### src/rtl/alu_issue_scheduler_pkg.sv
// Shared types and constants for the two-port ALU issue scheduler.
package alu_issue_scheduler_pkg;

    typedef logic [3:0] alu_op_t;

    localparam alu_op_t ALU_OP_MULT = 4'b0010;

    typedef logic [1:0] sched_state_t;

    localparam sched_state_t ST_IDLE  = 2'd0;
    localparam sched_state_t ST_EXEC  = 2'd1;
    localparam sched_state_t ST_MUL   = 2'd2;
    localparam sched_state_t ST_BLOCK = 2'd3;

endpackage

### src/rtl/alu_issue_scheduler_rr_arbiter2.sv
// Two-way round-robin arbiter: grants a lone requester, alternates on ties,
// and moves its priority only when the granted request is actually accepted.
module rr_arbiter2 (
    input  logic clk,
    input  logic rst_n,
    input  logic valid0,
    input  logic valid1,
    input  logic accept,
    output logic grant0,
    output logic grant1
);

    // prio1 = 1 means port 1 wins the next tie
    logic prio1;

    assign grant0 = valid0 && (!valid1 || !prio1);
    assign grant1 = valid1 && (!valid0 || prio1);

    always_ff @(posedge clk or negedge rst_n) begin
        if (!rst_n) begin
            prio1 <= 1'b0;
        end else if (accept && grant0) begin
            prio1 <= 1'b1;
        end else if (accept && grant1) begin
            prio1 <= 1'b0;
        end
    end

endmodule

### src/rtl/alu_issue_scheduler.sv
// Shares one ALU between two issue ports: round-robin grant, an execute
// register driving the ALU (held MUL_LAT cycles for MULT) and a result register.
module alu_issue_scheduler
    import alu_issue_scheduler_pkg::*;
#(
    parameter int XLEN    = 32,
    parameter int TAG_W   = 6,
    parameter int MUL_LAT = 3
) (
    input  logic             clk,
    input  logic             rst_n,
    input  logic             flush,
    input  logic             req0_valid,
    output logic             req0_ready,
    input  alu_op_t          req0_op,
    input  logic [XLEN-1:0]  req0_a,
    input  logic [XLEN-1:0]  req0_b,
    input  logic [TAG_W-1:0] req0_tag,
    input  logic             req1_valid,
    output logic             req1_ready,
    input  alu_op_t          req1_op,
    input  logic [XLEN-1:0]  req1_a,
    input  logic [XLEN-1:0]  req1_b,
    input  logic [TAG_W-1:0] req1_tag,
    output alu_op_t          alu_op,
    output logic [XLEN-1:0]  alu_a,
    output logic [XLEN-1:0]  alu_b,
    input  logic [XLEN-1:0]  alu_result,
    output logic             out_valid,
    input  logic             out_ready,
    output logic [XLEN-1:0]  out_result,
    output logic [TAG_W-1:0] out_tag,
    output logic             out_src
);

    localparam int CNT_W = (MUL_LAT > 1) ? $clog2(MUL_LAT) : 1;
    localparam logic [CNT_W-1:0] CNT_LAST = CNT_W'(MUL_LAT - 1);
    localparam bit MUL_MULTI = (MUL_LAT > 1);

    sched_state_t     state;
    sched_state_t     state_nxt;
    logic [CNT_W-1:0] cnt;
    alu_op_t          e_op;
    logic [XLEN-1:0]  e_a;
    logic [XLEN-1:0]  e_b;
    logic [TAG_W-1:0] e_tag;
    logic             e_src;

    logic e_valid;
    logic e_done;
    logic w_load;
    logic e_accept;
    logic grant0;
    logic grant1;
    logic take;
    logic sel;

    alu_op_t          in_op;
    logic [XLEN-1:0]  in_a;
    logic [XLEN-1:0]  in_b;
    logic [TAG_W-1:0] in_tag;

    assign e_valid  = (state != ST_IDLE);
    assign e_done   = e_valid && (e_op != ALU_OP_MULT || cnt == CNT_LAST);
    assign w_load   = e_done && (!out_valid || out_ready);
    assign e_accept = !flush && (!e_valid || w_load);

    rr_arbiter2 u_arb (
        .clk    (clk),
        .rst_n  (rst_n),
        .valid0 (req0_valid),
        .valid1 (req1_valid),
        .accept (e_accept),
        .grant0 (grant0),
        .grant1 (grant1)
    );

    // rst_n gating keeps ready low for the whole time reset is asserted
    assign req0_ready = rst_n && grant0 && e_accept;
    assign req1_ready = rst_n && grant1 && e_accept;
    assign take       = req0_ready || req1_ready;
    assign sel        = req1_ready;

    assign in_op  = sel ? req1_op  : req0_op;
    assign in_a   = sel ? req1_a   : req0_a;
    assign in_b   = sel ? req1_b   : req0_b;
    assign in_tag = sel ? req1_tag : req0_tag;

    always_comb begin
        state_nxt = state;
        if (flush) begin
            state_nxt = ST_IDLE;
        end else if (take) begin
            state_nxt = (in_op == ALU_OP_MULT && MUL_MULTI) ? ST_MUL : ST_EXEC;
        end else if (w_load) begin
            state_nxt = ST_IDLE;
        end else if (e_done) begin
            state_nxt = ST_BLOCK;
        end
    end

    // E stage: control and the operand register that drives the ALU
    always_ff @(posedge clk or negedge rst_n) begin
        if (!rst_n) begin
            state <= ST_IDLE;
            cnt   <= '0;
        end else begin
            state <= state_nxt;
            if (flush || take) begin
                cnt <= '0;
            end else if (e_valid && !e_done) begin
                cnt <= cnt + 1'b1;
            end
        end
    end

    always_ff @(posedge clk or negedge rst_n) begin
        if (!rst_n) begin
            e_op  <= '0;
            e_a   <= '0;
            e_b   <= '0;
            e_tag <= '0;
            e_src <= 1'b0;
        end else if (take) begin
            e_op  <= in_op;
            e_a   <= in_a;
            e_b   <= in_b;
            e_tag <= in_tag;
            e_src <= sel;
        end
    end

    assign alu_op = e_op;
    assign alu_a  = e_a;
    assign alu_b  = e_b;

    // W stage: result register toward writeback, held under backpressure
    always_ff @(posedge clk or negedge rst_n) begin
        if (!rst_n) begin
            out_valid  <= 1'b0;
            out_result <= '0;
            out_tag    <= '0;
            out_src    <= 1'b0;
        end else if (flush) begin
            out_valid <= 1'b0;
        end else if (w_load) begin
            out_valid  <= 1'b1;
            out_result <= alu_result;
            out_tag    <= e_tag;
            out_src    <= e_src;
        end else if (out_ready) begin
            out_valid <= 1'b0;
        end
    end

endmodule

### config.mk
export PLATFORM = asap7
export DESIGN_NAME = alu_issue_scheduler
export DESIGN_NICKNAME = d
export VERILOG_FILES = /design/src/rtl/alu_issue_scheduler_pkg.sv /design/src/rtl/alu_issue_scheduler_rr_arbiter2.sv /design/src/rtl/alu_issue_scheduler.sv
export SDC_FILE = /design/constraint.sdc
export NUM_CORES = 1
export LEC_CHECK = 0
export ABC_AREA = 1
export BUFFER_PORTS_ARGS = -buffer_cell BUFx2_ASAP7_75t_R
export CORE_UTILIZATION = 30
export CORNER = BC
export CTS_CLUSTER_DIAMETER = 25
export DETAILED_ROUTE_END_ITERATION = 10
export MAX_ROUTING_LAYER = M5
export SYNTH_ARGS = -nofsm -noshare
export SYNTH_HDL_FRONTEND = slang
export SYNTH_SLANG_ARGS = --single-unit
### constraint.sdc
# times in ps, capacitances in fF
create_clock -name clk -period 900 [get_ports clk]
set_input_delay 270 -clock clk [delete_from_list [all_inputs] [get_ports clk]]
set_output_delay 270 -clock clk [all_outputs]
set_load 0.5 [all_outputs]
==> reports/qor.yml, run 1 <==
clock_network:
  tritoncts: "built"
  clkSlewWorstSetupHoldPaths_ps: 12
  cts_sinks: 120
  cts_setup_buffers: 0
  worstSkewPairLatency_ps: 66
  ctsLongestPathBuffers: 2
  cts_buffers: 17
  post_cts_resized: 0
  cts-root-buf: "BUFx4"
  htree_levels: 4
  cts_hold_buf: 0
routing:
  drc: 0
  vias: 7361
  routedWlPerCell_um: 2.143
  dr.pass1.iters: 4
  routed_wl_um: 2531
  drtIter0Drc: 175
  vias_per_cell: 6.233
  ant_nets: 0
placed_design:
  dp_cells: 1149
  dp_hpwl_um: 1809
  globalplace.congestion: 0.5979
  place_ws_ps: 133.9
  io_buffers: 295
sta:
  tns_ps: 0
  slew_viol_final: 0
  slew_headroom: 0.3300
  max_clock_freq_ghz: 1.310
  period_minus_slack_ps: 763.4
  worst_clock_skew_ps: 9.089
  grt_setup_unrepaired: "false"
  final-setup-viol-count: 0
  hold_violations: 0
  worstMarginPinSlew_ps: 214.4
  timing.final.crit_share: 0.8483
  finalWorstSetupSlack_ps: 136.6
critical_path:
  path_common_cell: "NOR2x2"
  worstSetupStartpoint: "out_ready"
  cp_data_arrival_time_ps: 493
  path_class: "input pin to output port"
  cp_max_fo: 40
  max_stage_delay_ps: 46
  critPathRequiredTime_ps: 630
  path_cells: "BUFx2, NOR2x2, NOR2x2, INVx1, OAI21x1, OAI21x1, NOR2x2, AND2x2, BUFx2"
  crit_family: "simple AND/OR/NAND/NOR gates"
  reg2reg_slack_ps: 498
  crit_buf_inv: 3
  crit_slowest_cell: "NOR2x2"
  end_kind: "output port"
  r2r_start: "out_valid"
  cp-start-kind: "input pin"
logic_synthesis:
  yosysWarningCount: 1
  synth-adder-area-share: 0
  synthXorXnorAreaFrac: 0.001749
  synth_comb_area_leader: "compound AO/OA/AOI/OAI gates"
  netlist_area_um2: 91.71
  synth_area_leader_cell: "DFFASRHQNx1"
  synth.distinct_cells: 29
  synth_flop_cell: "DFFASRHQNx1"
  yosysMostFrequentCell: "INVx1"
  synth_top_area_share: 0.4960
  synth_compound_area_frac: 0.2544
  syn-mean-instance-area_um2: 0.1424
  netlist_instances: 644
  synthTopCellsByArea: "DFFASRHQNx1 (50%), AO22x2 (8.1%), OA21x2 (7.2%)"
  synth_commonest_cells: "INVx1 (125), DFFASRHQNx1 (120), OA21x2 (65)"
  seq_area_frac_synth: 0.4960
  yosys.area_share.simple: 0.1464
  async_flop_share: 1.000
  synth-seq-cells: 120
finish:
  drive_above_1_share: 0.4995
  regArea_um2: 45.49
  final_cells: 1181
  syn_to_final_growth_pct: 36.04
  n_fill_cell: 1621
  num_antenna_cells: 0
  multi_input_comb_area_um2: 36.97
  nets: 1226
power_and_ir_drop:
  p_leak_nw: 60.47
  cellPowerDensity_nw_per_um2: 7389
  ir_drop_v: 0.001587
die:
  die_y_um: 19.48
  die_w_um: 19.48
  dieArea_um2: 379.6
  io_pins: 296
  core_area_um2: 301.4
  start_util: 0.3043
  rows: 64
global_route:
  grt_max_degree: 121
  grt_pass1_vias: 6842
  overflow: 0
  grt_pass1_wl_um: 3815
  grt_util_all_layers: 0.1047
min_path:
  min_path_type: "flip-flop to flip-flop"
  worst_hold_startpoint: "e_src"
job:
  maxCapViolations: 0
outcome:
  outcome: "finished, final reports clean"
==> cells in the final DEF, fill, tap and decap left out, types with 6 or more instances in the layout <==
cell type / count
AND3x1: 35
AO21x1: 44
AO22x1: 13
AO22x2: 51
BUFx10: 16
BUFx2: 295
DFFASRHQNx1: 120
INVx1: 125
NAND2x1: 15
NOR2x1: 20
OA21x2: 65
OAI21x1: 18
OAI22x1: 6
OR2x2: 64
TIEHIx1: 120
==> logic make-up after synthesis <==
kind of cell / count (synthesis)
AND/OR/NAND/NOR: 148
other: 1
AO/OA/AOI/OAI: 203
XOR/XNOR: 1
buffers and inverters: 171
flip-flops: 120
==> metrics by stage <==
| stage | total power, mW | area (um2) | hold WS [ps] | util |
|---|---|---|---|---|
| after floorplan | 0.5461 | 96.91 | 38.21 | - |
| after global placement | 0.6797 | 119.1 | 39.86 | 0.3952 |
| after global routing | 0.9559 | 124.8 | 41.61 | 0.4139 |
| after CTS | 0.9267 | 124.8 | 40.42 | 0.4139 |
| after detailed placement | 0.6828 | 119.4 | 40.16 | 0.3960 |
| final | 0.9218 | 124.8 | 39.87 | 0.4139 |
==> layer usage <==
layer | GRT usage | routed length, um | vias to the layer above | share of wire
M1 | - | - | 2761 | -
M3 | 0.1291 | 987 | 544 | 0.39
M7 | - | 0 | - | 0
M6 | - | 0 | 0 | 0
M5 | 0.03466 | 155 | 0 | 0.061
M2 | 0.1821 | 1011 | 3918 | 0.40
M4 | 0.05708 | 376 | 138 | 0.15
==> worst paths after layout <==
check,depth (start not counted),to
setup reg to reg,9,state[0]
setup / recovery,9,req0_ready
min in group asynchronous,2,alu_b[0]
hold / removal,1,e_src
hold reg to reg,1,e_src
max in group asynchronous,2,alu_b[19]
==> registers in the layout (all words and copies together) (netlist names) <==
name	flops
alu_a	32
alu_b	32
alu_op	4
cnt	2
e_src	1
e_tag	6
out_result	32
out_src	1
out_tag	6
out_valid	1
state	2
u_arb.prio1	1
==> layout make-up <==
class                   instances  share of cell area
multi-input cells             352              0.2964
flip-flops and latches        120              0.3646
tie cells                     120             0.04207
clock buffers                  24             0.03786
repair buffers                301              0.1783
clock inverters                 8            0.005493
well taps                     128             0.02992
inverters                     128             0.04534
==> worst reg2reg max path: cells and delay by family, from the launching register on <==
kind / cells / stage delay, ps
buf+inv: 2 / 124
flops: 1 / 48
compound gates: 4 / 110
simple gates: 3 / 107
==> power by group <==
group | leakage, nW | total [mW] | internal (mW) | switching [mW]
registers | 13.6 | 0.337 | 0.307 | 0.0304
logic | 41.9 | 0.341 | 0.186 | 0.155
clock network | 4.97 | 0.244 | 0.151 | 0.0928
Note: power is estimated with default switching activity, not from simulation.
==> inputs of run 2 (changes only) <==
==> constraint.sdc (replaced) <==
# times in ps, capacitances in fF
create_clock -name clk -period 799 [get_ports clk]
set_input_delay 239.7 -clock clk [delete_from_list [all_inputs] [get_ports clk]]
set_output_delay 239.7 -clock clk [all_outputs]
set_load 0.5 [all_outputs]
==> reports/qor.yml, run 2 (same netlist as run 1, synthesis figures left out) <==
outcome:
  outcome: "finished, final reports clean"  # unchanged
global_route:
  gr-usage-m3: 0.1258  # was 0.1291
  grt_max_degree: 121  # unchanged
  grt_pass1_vias: 6790  # was 6,842
  overflow: 0  # unchanged
  grt_util_all_layers: 0.1037  # was 0.1047
  m4_usage: 0.05749  # was 0.05708
  busiest_layer: "M2"  # unchanged
  grt_pass1_wl_um: 3741  # was 3815 um
  use_m2: 0.1812  # was 0.1821
clock_network:
  cts_sinks: 120  # unchanged
  cts_setup_buffers: 0  # unchanged
  tritoncts: "built"  # unchanged
  cts-root-buf: "BUFx4"  # unchanged
  worstSkewPairLatency_ps: 62  # was 66 ps
  ctsLongestPathBuffers: 2  # unchanged
  cts_buffers: 17  # unchanged
  cts_hold_buf: 0  # unchanged
  clkSlewWorstSetupHoldPaths_ps: 10  # was 12 ps
  post_cts_resized: 0  # unchanged
  htree_levels: 4  # unchanged
sta:
  hold_ws_ps: 40.48  # was 39.87 ps
  tns_ps: 0  # unchanged
  worst_clock_skew_ps: 4.601  # was 9.089 ps
  slew_headroom: 0.3172  # was 0.3300
  grt_setup_unrepaired: "false"  # unchanged
  worstMarginPinSlew_ps: 218.5  # was 214.4 ps
  period_minus_slack_ps: 681.1
  slew_viol_final: 0  # unchanged
  hold_violations: 0  # unchanged
  final-setup-viol-count: 0  # unchanged
  max_clock_freq_ghz: 1.468
  timing.final.crit_share: 0.8524
power_and_ir_drop:
  ir_drop_v: 0.001736  # was 0.001587 V
  p_leak_nw: 60.26  # was 60.47 nW
  p_sw_mw: 0.3102  # was 0.2781 mW
  cellPowerDensity_nw_per_um2: 8274  # was 7389 nW/um2
  internal-power_mw: 0.7203  # was 0.6437 mW
  switching_share: 0.3010  # was 0.3017
  clkPwrFrac: 0.261  # was 0.265
  combPwrFrac: 0.371  # was 0.370
  p_seq_frac: 0.368  # was 0.366
die:
  die_y_um: 19.48  # unchanged
  dieArea_um2: 379.6  # unchanged
  core_area_um2: 301.4  # unchanged
  io_pins: 296  # unchanged
  rows: 64  # unchanged
  start_util: 0.3043  # unchanged
  die_w_um: 19.48  # unchanged
placed_design:
  globalplace.congestion: 0.6033  # was 0.5979
  dp_hpwl_um: 1794  # was 1809 um
  io_buffers: 295  # unchanged
  post_dp_cell_area_um2: 119.2  # was 119.4 um2
critical_path:
  cp-start-kind: "input pin"  # unchanged
  reg2reg_slack_ps: 421  # was 498 ps
  worstSetupStartpoint: "out_ready"  # unchanged
  cp_data_arrival_time_ps: 441  # was 493 ps
  crit_family: "simple AND/OR/NAND/NOR gates"  # unchanged
  path_common_cell: "NOR2x2"  # unchanged
  end_kind: "output port"  # unchanged
  cp_max_fo: 35  # was 40
  path_cells: "BUFx2, NOR2x2, NOR2x2, INVx1, OAI21x1, OAI21x1, NOR2x2, AND2x2, BUFx2"  # unchanged
  r2r_start: "alu_op[1]"  # was out_valid
  crit_slowest_cell: "NOR2x2"  # unchanged
  path_class: "input pin to output port"  # unchanged
  r2r_end: "alu_b[11]"  # was state[0]
  crit_buf_inv: 3  # unchanged
  critPathRequiredTime_ps: 559  # was 630 ps
  rr_worst_depth: 10  # was 9
  max_stage_delay_ps: 44  # was 46 ps
min_path:
  min_path_cells: 1  # unchanged
  worst_hold_startpoint: "e_src"  # unchanged
  min_path_type: "flip-flop to flip-flop"  # unchanged
  hold_end: "e_src"  # unchanged
finish:
  layout_common_cells: "BUFx2 (296), INVx1 (125), DFFASRHQNx1 (120), TIEHIx1 (120), OA21x2 (65)"  # was BUFx2 (295), INVx1 (125), DFFASRHQNx1 (120), TIEHIx1 (120), OA21x2 (65)
  syn_to_final_growth_pct: 35.82  # was 36.04%
  num_antenna_cells: 0  # unchanged
  nets: 1225  # was 1,226
  final_common_cell: "BUFx2"  # unchanged
  stdcell_area_um2: 124.6  # was 124.8 um2
  utilization: 0.4133  # was 0.4139
  drive_above_1_share: 0.4990  # was 0.4995
routing:
  m3_wirelength_um: 954  # was 987 um
  drtIter0Drc: 194  # was 175
  vias: 7232  # was 7,361
  ant_nets: 0  # unchanged
  wl_m4_um: 366  # was 376 um
  routed_wl_um: 2484  # was 2531 um
  vias_per_cell: 6.129  # was 6.233
  wl_m2_um: 1004  # was 1011 um
  drc: 0  # unchanged
  routedWlPerCell_um: 2.105  # was 2.143 um
  dr.pass1.iters: 4  # unchanged
job:
  maxCapViolations: 0  # unchanged
run 2: worst max path at each step:
| stage | end | slack, ps | cells after the start |
|---|---|---|---|
| after floorplan | req0_ready | 173 | 9 |
| after global placement | req0_ready | 113 | 9 |
| after detailed placement | req0_ready | 114 | 9 |
| after CTS | req0_ready | 113 | 9 |
| after global routing | req0_ready | 104 | 9 |
| final | req0_ready | 118 | 9 |
run 2: worst reg2reg max path, stage by stage (launching register included):
cell	delay, ps
DFFASRHQNx1	49
INVx3	12
NAND2x1	9
NOR2x1	11
AOI21x1	43
AOI21x1	42
NOR2x2	42
INVx2	15
BUFx3	51
OR2x2	73
AO22x2	16
run 2: layout make-up:
type	instances	area, um2
Clock buffer	24	4.622
Clock inverter	8	0.6998
Fill cell	1642	176.8
Inverter	128	5.657
Multi-Input combinational cell	352	36.97
Sequential cell	120	45.49
Tap cell	128	3.732
Tie cell	120	5.249
Timing Repair Buffer	300	22.13
run 2: routing by layer:
metal / vias up / share of wire
M7: - / 0
M6: 0 / 0
M5: 0 / 0.064
M4: 130 / 0.15
M3: 490 / 0.38
M2: 3853 / 0.40
M1: 2759 / -
run 2: per-stage QoR:
| stage | power [mW] | setup WS, ps | cells |
|---|---|---|---|
| floorplan | 0.6151 | 172.7 | 763 |
| global placement | 0.7658 | 113.0 | 1147 |
| detailed placement | 0.7684 | 113.8 | 1148 |
| CTS | 1.040 | 113.4 | 1180 |
| global route | 1.071 | 103.5 | 1180 |
| finish | 1.031 | 117.9 | 1180 |
run 2: power groups by stage:
| stage | registers (mW) | clock network (mW) | logic [mW] |
|---|---|---|---|
| after floorplan | 0.381 | 0 | 0.234 |
| after global placement | 0.383 | 0 | 0.383 |
| after detailed placement | 0.384 | 0 | 0.385 |
| after CTS | 0.380 | 0.274 | 0.386 |
| after global routing | 0.384 | 0.282 | 0.405 |
| final | 0.380 | 0.269 | 0.382 |
==> inputs of run 3 (changes only) <==
--- a/config.mk
+++ b/config.mk
@@ -9,6 +9,7 @@
 export BUFFER_PORTS_ARGS = -buffer_cell BUFx2_ASAP7_75t_R
 export CORE_UTILIZATION = 30
 export CORNER = BC
+export CTS_BUF_LIST = BUFx16f_ASAP7_75t_R
 export CTS_CLUSTER_DIAMETER = 25
 export DETAILED_ROUTE_END_ITERATION = 10
 export MAX_ROUTING_LAYER = M5
==> constraint.sdc (replaced) <==
# times in ps, capacitances in fF
create_clock -name clk -period 660 [get_ports clk]
set_input_delay 198 -clock clk [delete_from_list [all_inputs] [get_ports clk]]
set_output_delay 198 -clock clk [all_outputs]
set_load 0.5 [all_outputs]
==> reports/qor.yml, run 3 (same netlist as run 1, synthesis figures left out) <==
min_path:
  min_path_type: "flip-flop to flip-flop"  # unchanged
die:
  start_util: 0.3043  # unchanged
  die_y_um: 19.48  # unchanged
  die_w_um: 19.48  # unchanged
  dieArea_um2: 379.6  # unchanged
  io_pins: 296  # unchanged
  core_area_um2: 301.4  # unchanged
  rows: 64  # unchanged
critical_path:
  path_cells: "BUFx2, NOR2x2, NOR2x2, BUFx3, AOI21x1, NOR2x2, INVx2, AND2x2, BUFx2"  # was BUFx2, NOR2x2, NOR2x2, INVx1, OAI21x1, OAI21x1, NOR2x2, AND2x2, BUFx2
  cp_data_arrival_time_ps: 355  # was 441 ps
  cp-start-kind: "input pin"  # unchanged
  critPathRequiredTime_ps: 462  # was 559 ps
  crit_family: "buffers and inverters"  # was simple AND/OR/NAND/NOR gates
  path_common_cell: "NOR2x2"  # unchanged
  end_kind: "output port"  # unchanged
  max_stage_delay_ps: 35  # was 44 ps
  cp_max_fo: 34  # was 35
  crit_buf_inv: 4  # was 3
  crit_slowest_cell: "AOI21x1"  # was NOR2x2
  path_class: "input pin to output port"  # unchanged
finish:
  utilization: 0.4170  # was 0.4133
  final_common_cell: "BUFx2"  # unchanged
  drive_above_1_share: 0.4976  # was 0.4990
  n_fill_cell: 1603  # was 1,642
  layout_common_cells: "BUFx2 (294), INVx1 (127), DFFASRHQNx1 (120), TIEHIx1 (120), OA21x2 (65)"  # was BUFx2 (296), INVx1 (125), DFFASRHQNx1 (120), TIEHIx1 (120), OA21x2 (65)
  num_antenna_cells: 0  # unchanged
  regArea_um2: 45.49  # unchanged
  multi_input_comb_area_um2: 36.97  # unchanged
  syn_to_final_growth_pct: 37.04  # was 35.82%
  nets: 1227  # was 1,225
sta:
  grt_setup_unrepaired: "false"  # unchanged
  slew_headroom: 0.3811  # was 0.3172
  timing.final.crit_share: 0.8378
  slew_viol_final: 0  # unchanged
  worst_clock_skew_ps: 4.859  # was 4.601 ps
  finalWorstSetupSlack_ps: 107.1  # was 117.9 ps
  period_minus_slack_ps: 552.9
  tns_ps: 0  # unchanged
  max_clock_freq_ghz: 1.809
  worstMarginPinSlew_ps: 198.0  # was 218.5 ps
  hold_violations: 0  # unchanged
  final-setup-viol-count: 0  # unchanged
  hold_ws_ps: 40.37  # was 40.48 ps
global_route:
  grt_pass1_vias: 6803  # was 6,790
  overflow: 0  # unchanged
  grt_max_degree: 121  # unchanged
  grt_pass1_wl_um: 3773  # was 3741 um
  grt_util_all_layers: 0.1027  # was 0.1037
routing:
  ant_nets: 0  # unchanged
  dr.pass1.iters: 4  # unchanged
  m3_wirelength_um: 998  # was 954 um
  vias_per_cell: 6.175  # was 6.129
  wl_m4_um: 367  # was 366 um
  routedWlPerCell_um: 2.097  # was 2.105 um
  drc: 0  # unchanged
  wl_m2_um: 967  # was 1004 um
  routed_wl_um: 2476  # was 2484 um
  vias: 7293  # was 7,232
  drtIter0Drc: 202  # was 194
outcome:
  outcome: "finished, final reports clean"  # unchanged
clock_network:
  cts_hold_buf: 0  # unchanged
  post_cts_resized: 0  # unchanged
  cts_sinks: 120  # unchanged
  ctsLongestPathBuffers: 2  # unchanged
  cts-root-buf: "BUFx16f"  # was BUFx4
  clkSlewWorstSetupHoldPaths_ps: 8  # was 10 ps
  worstSkewPairLatency_ps: 46  # was 62 ps
  cts_buffers: 17  # unchanged
  cts_setup_buffers: 0  # unchanged
  tritoncts: "built"  # unchanged
  htree_levels: 4  # unchanged
power_and_ir_drop:
  cellPowerDensity_nw_per_um2: 10330  # was 8274 nW/um2
  switching_share: 0.2983  # was 0.3010
  combPwrFrac: 0.354  # was 0.371
  p_sw_mw: 0.3874  # was 0.3102 mW
  internal-power_mw: 0.9112  # was 0.7203 mW
  p_seq_frac: 0.355  # was 0.368
  p_leak_nw: 61.56  # was 60.26 nW
  total_power_mw: 1.299  # was 1.031 mW
  ir_drop_v: 0.003722  # was 0.001736 V
  clkPwrFrac: 0.291  # was 0.261
job:
  maxCapViolations: 0  # unchanged
placed_design:
  io_buffers: 295  # unchanged
  dp_hpwl_um: 1769  # was 1794 um
  place_ws_ps: 103.8  # was 113.8 ps
  globalplace.congestion: 0.5956  # was 0.6033
run 3: power by group through the flow:
| stage | registers (mW) | clock network [mW] | logic [mW] |
|---|---|---|---|
| after floorplan | 0.461 | 0 | 0.284 |
| after global placement | 0.464 | 0 | 0.461 |
| after detailed placement | 0.465 | 0 | 0.462 |
| after CTS | 0.461 | 0.384 | 0.464 |
| after global routing | 0.466 | 0.392 | 0.487 |
| final | 0.461 | 0.378 | 0.460 |
run 3: routing by layer:
layer	vias up	share of wire	global-route usage
M1	2762	-	-
M2	3899	0.39	0.1777
M3	496	0.40	0.1285
M4	136	0.15	0.05535
M5	0	0.057	0.03317
M6	0	0	-
M7	-	0	-
run 3: final cells by class:
type / instances / share of cell area
inverters: 128 / 0.04501
clock inverters: 14 / 0.006961
flip-flops and latches: 120 / 0.3619
well taps: 128 / 0.02970
clock buffers: 17 / 0.04339
tie cells: 120 / 0.04176
repair buffers: 302 / 0.1770
multi-input cells: 352 / 0.2942
run 3: worst register-to-register path, stage by stage, from the launching register on:
cell and delay [ps]:
DFFASRHQNx1 50, NAND2x1 23, NAND2x1 10, OAI21x1 10, OAI21x1 17, OAI21x1 15
NOR2x2 11, BUFx6f 37, INVx2 67, BUFx3 51, AO22x2 49
run 3: through the flow:
stage / area [um2] / std cells
after floorplan: 96.91 / 763
after detailed placement: 119.4 / 1150
after global placement: 119.4 / 1150
final: 125.7 / 1181
after CTS: 125.7 / 1181
after global routing: 125.7 / 1181
run 3: path summary, 6_finish.rpt:
| check | startpoint | endpoint | slack [ps] | cells past startpoint |
|---|---|---|---|---|
| worst max-delay path | out_ready | req0_ready | 107 | 9 |
| worst min-delay path | e_src | e_src | 40 | 1 |
| worst max register to register | cnt[0] | alu_a[13] | 304 | 10 |
| worst min register to register | e_src | e_src | 40 | 1 |
| max in group asynchronous | rst_n | alu_b[23] | 424 | 2 |
| min in group asynchronous | rst_n | alu_b[6] | 175 | 2 |
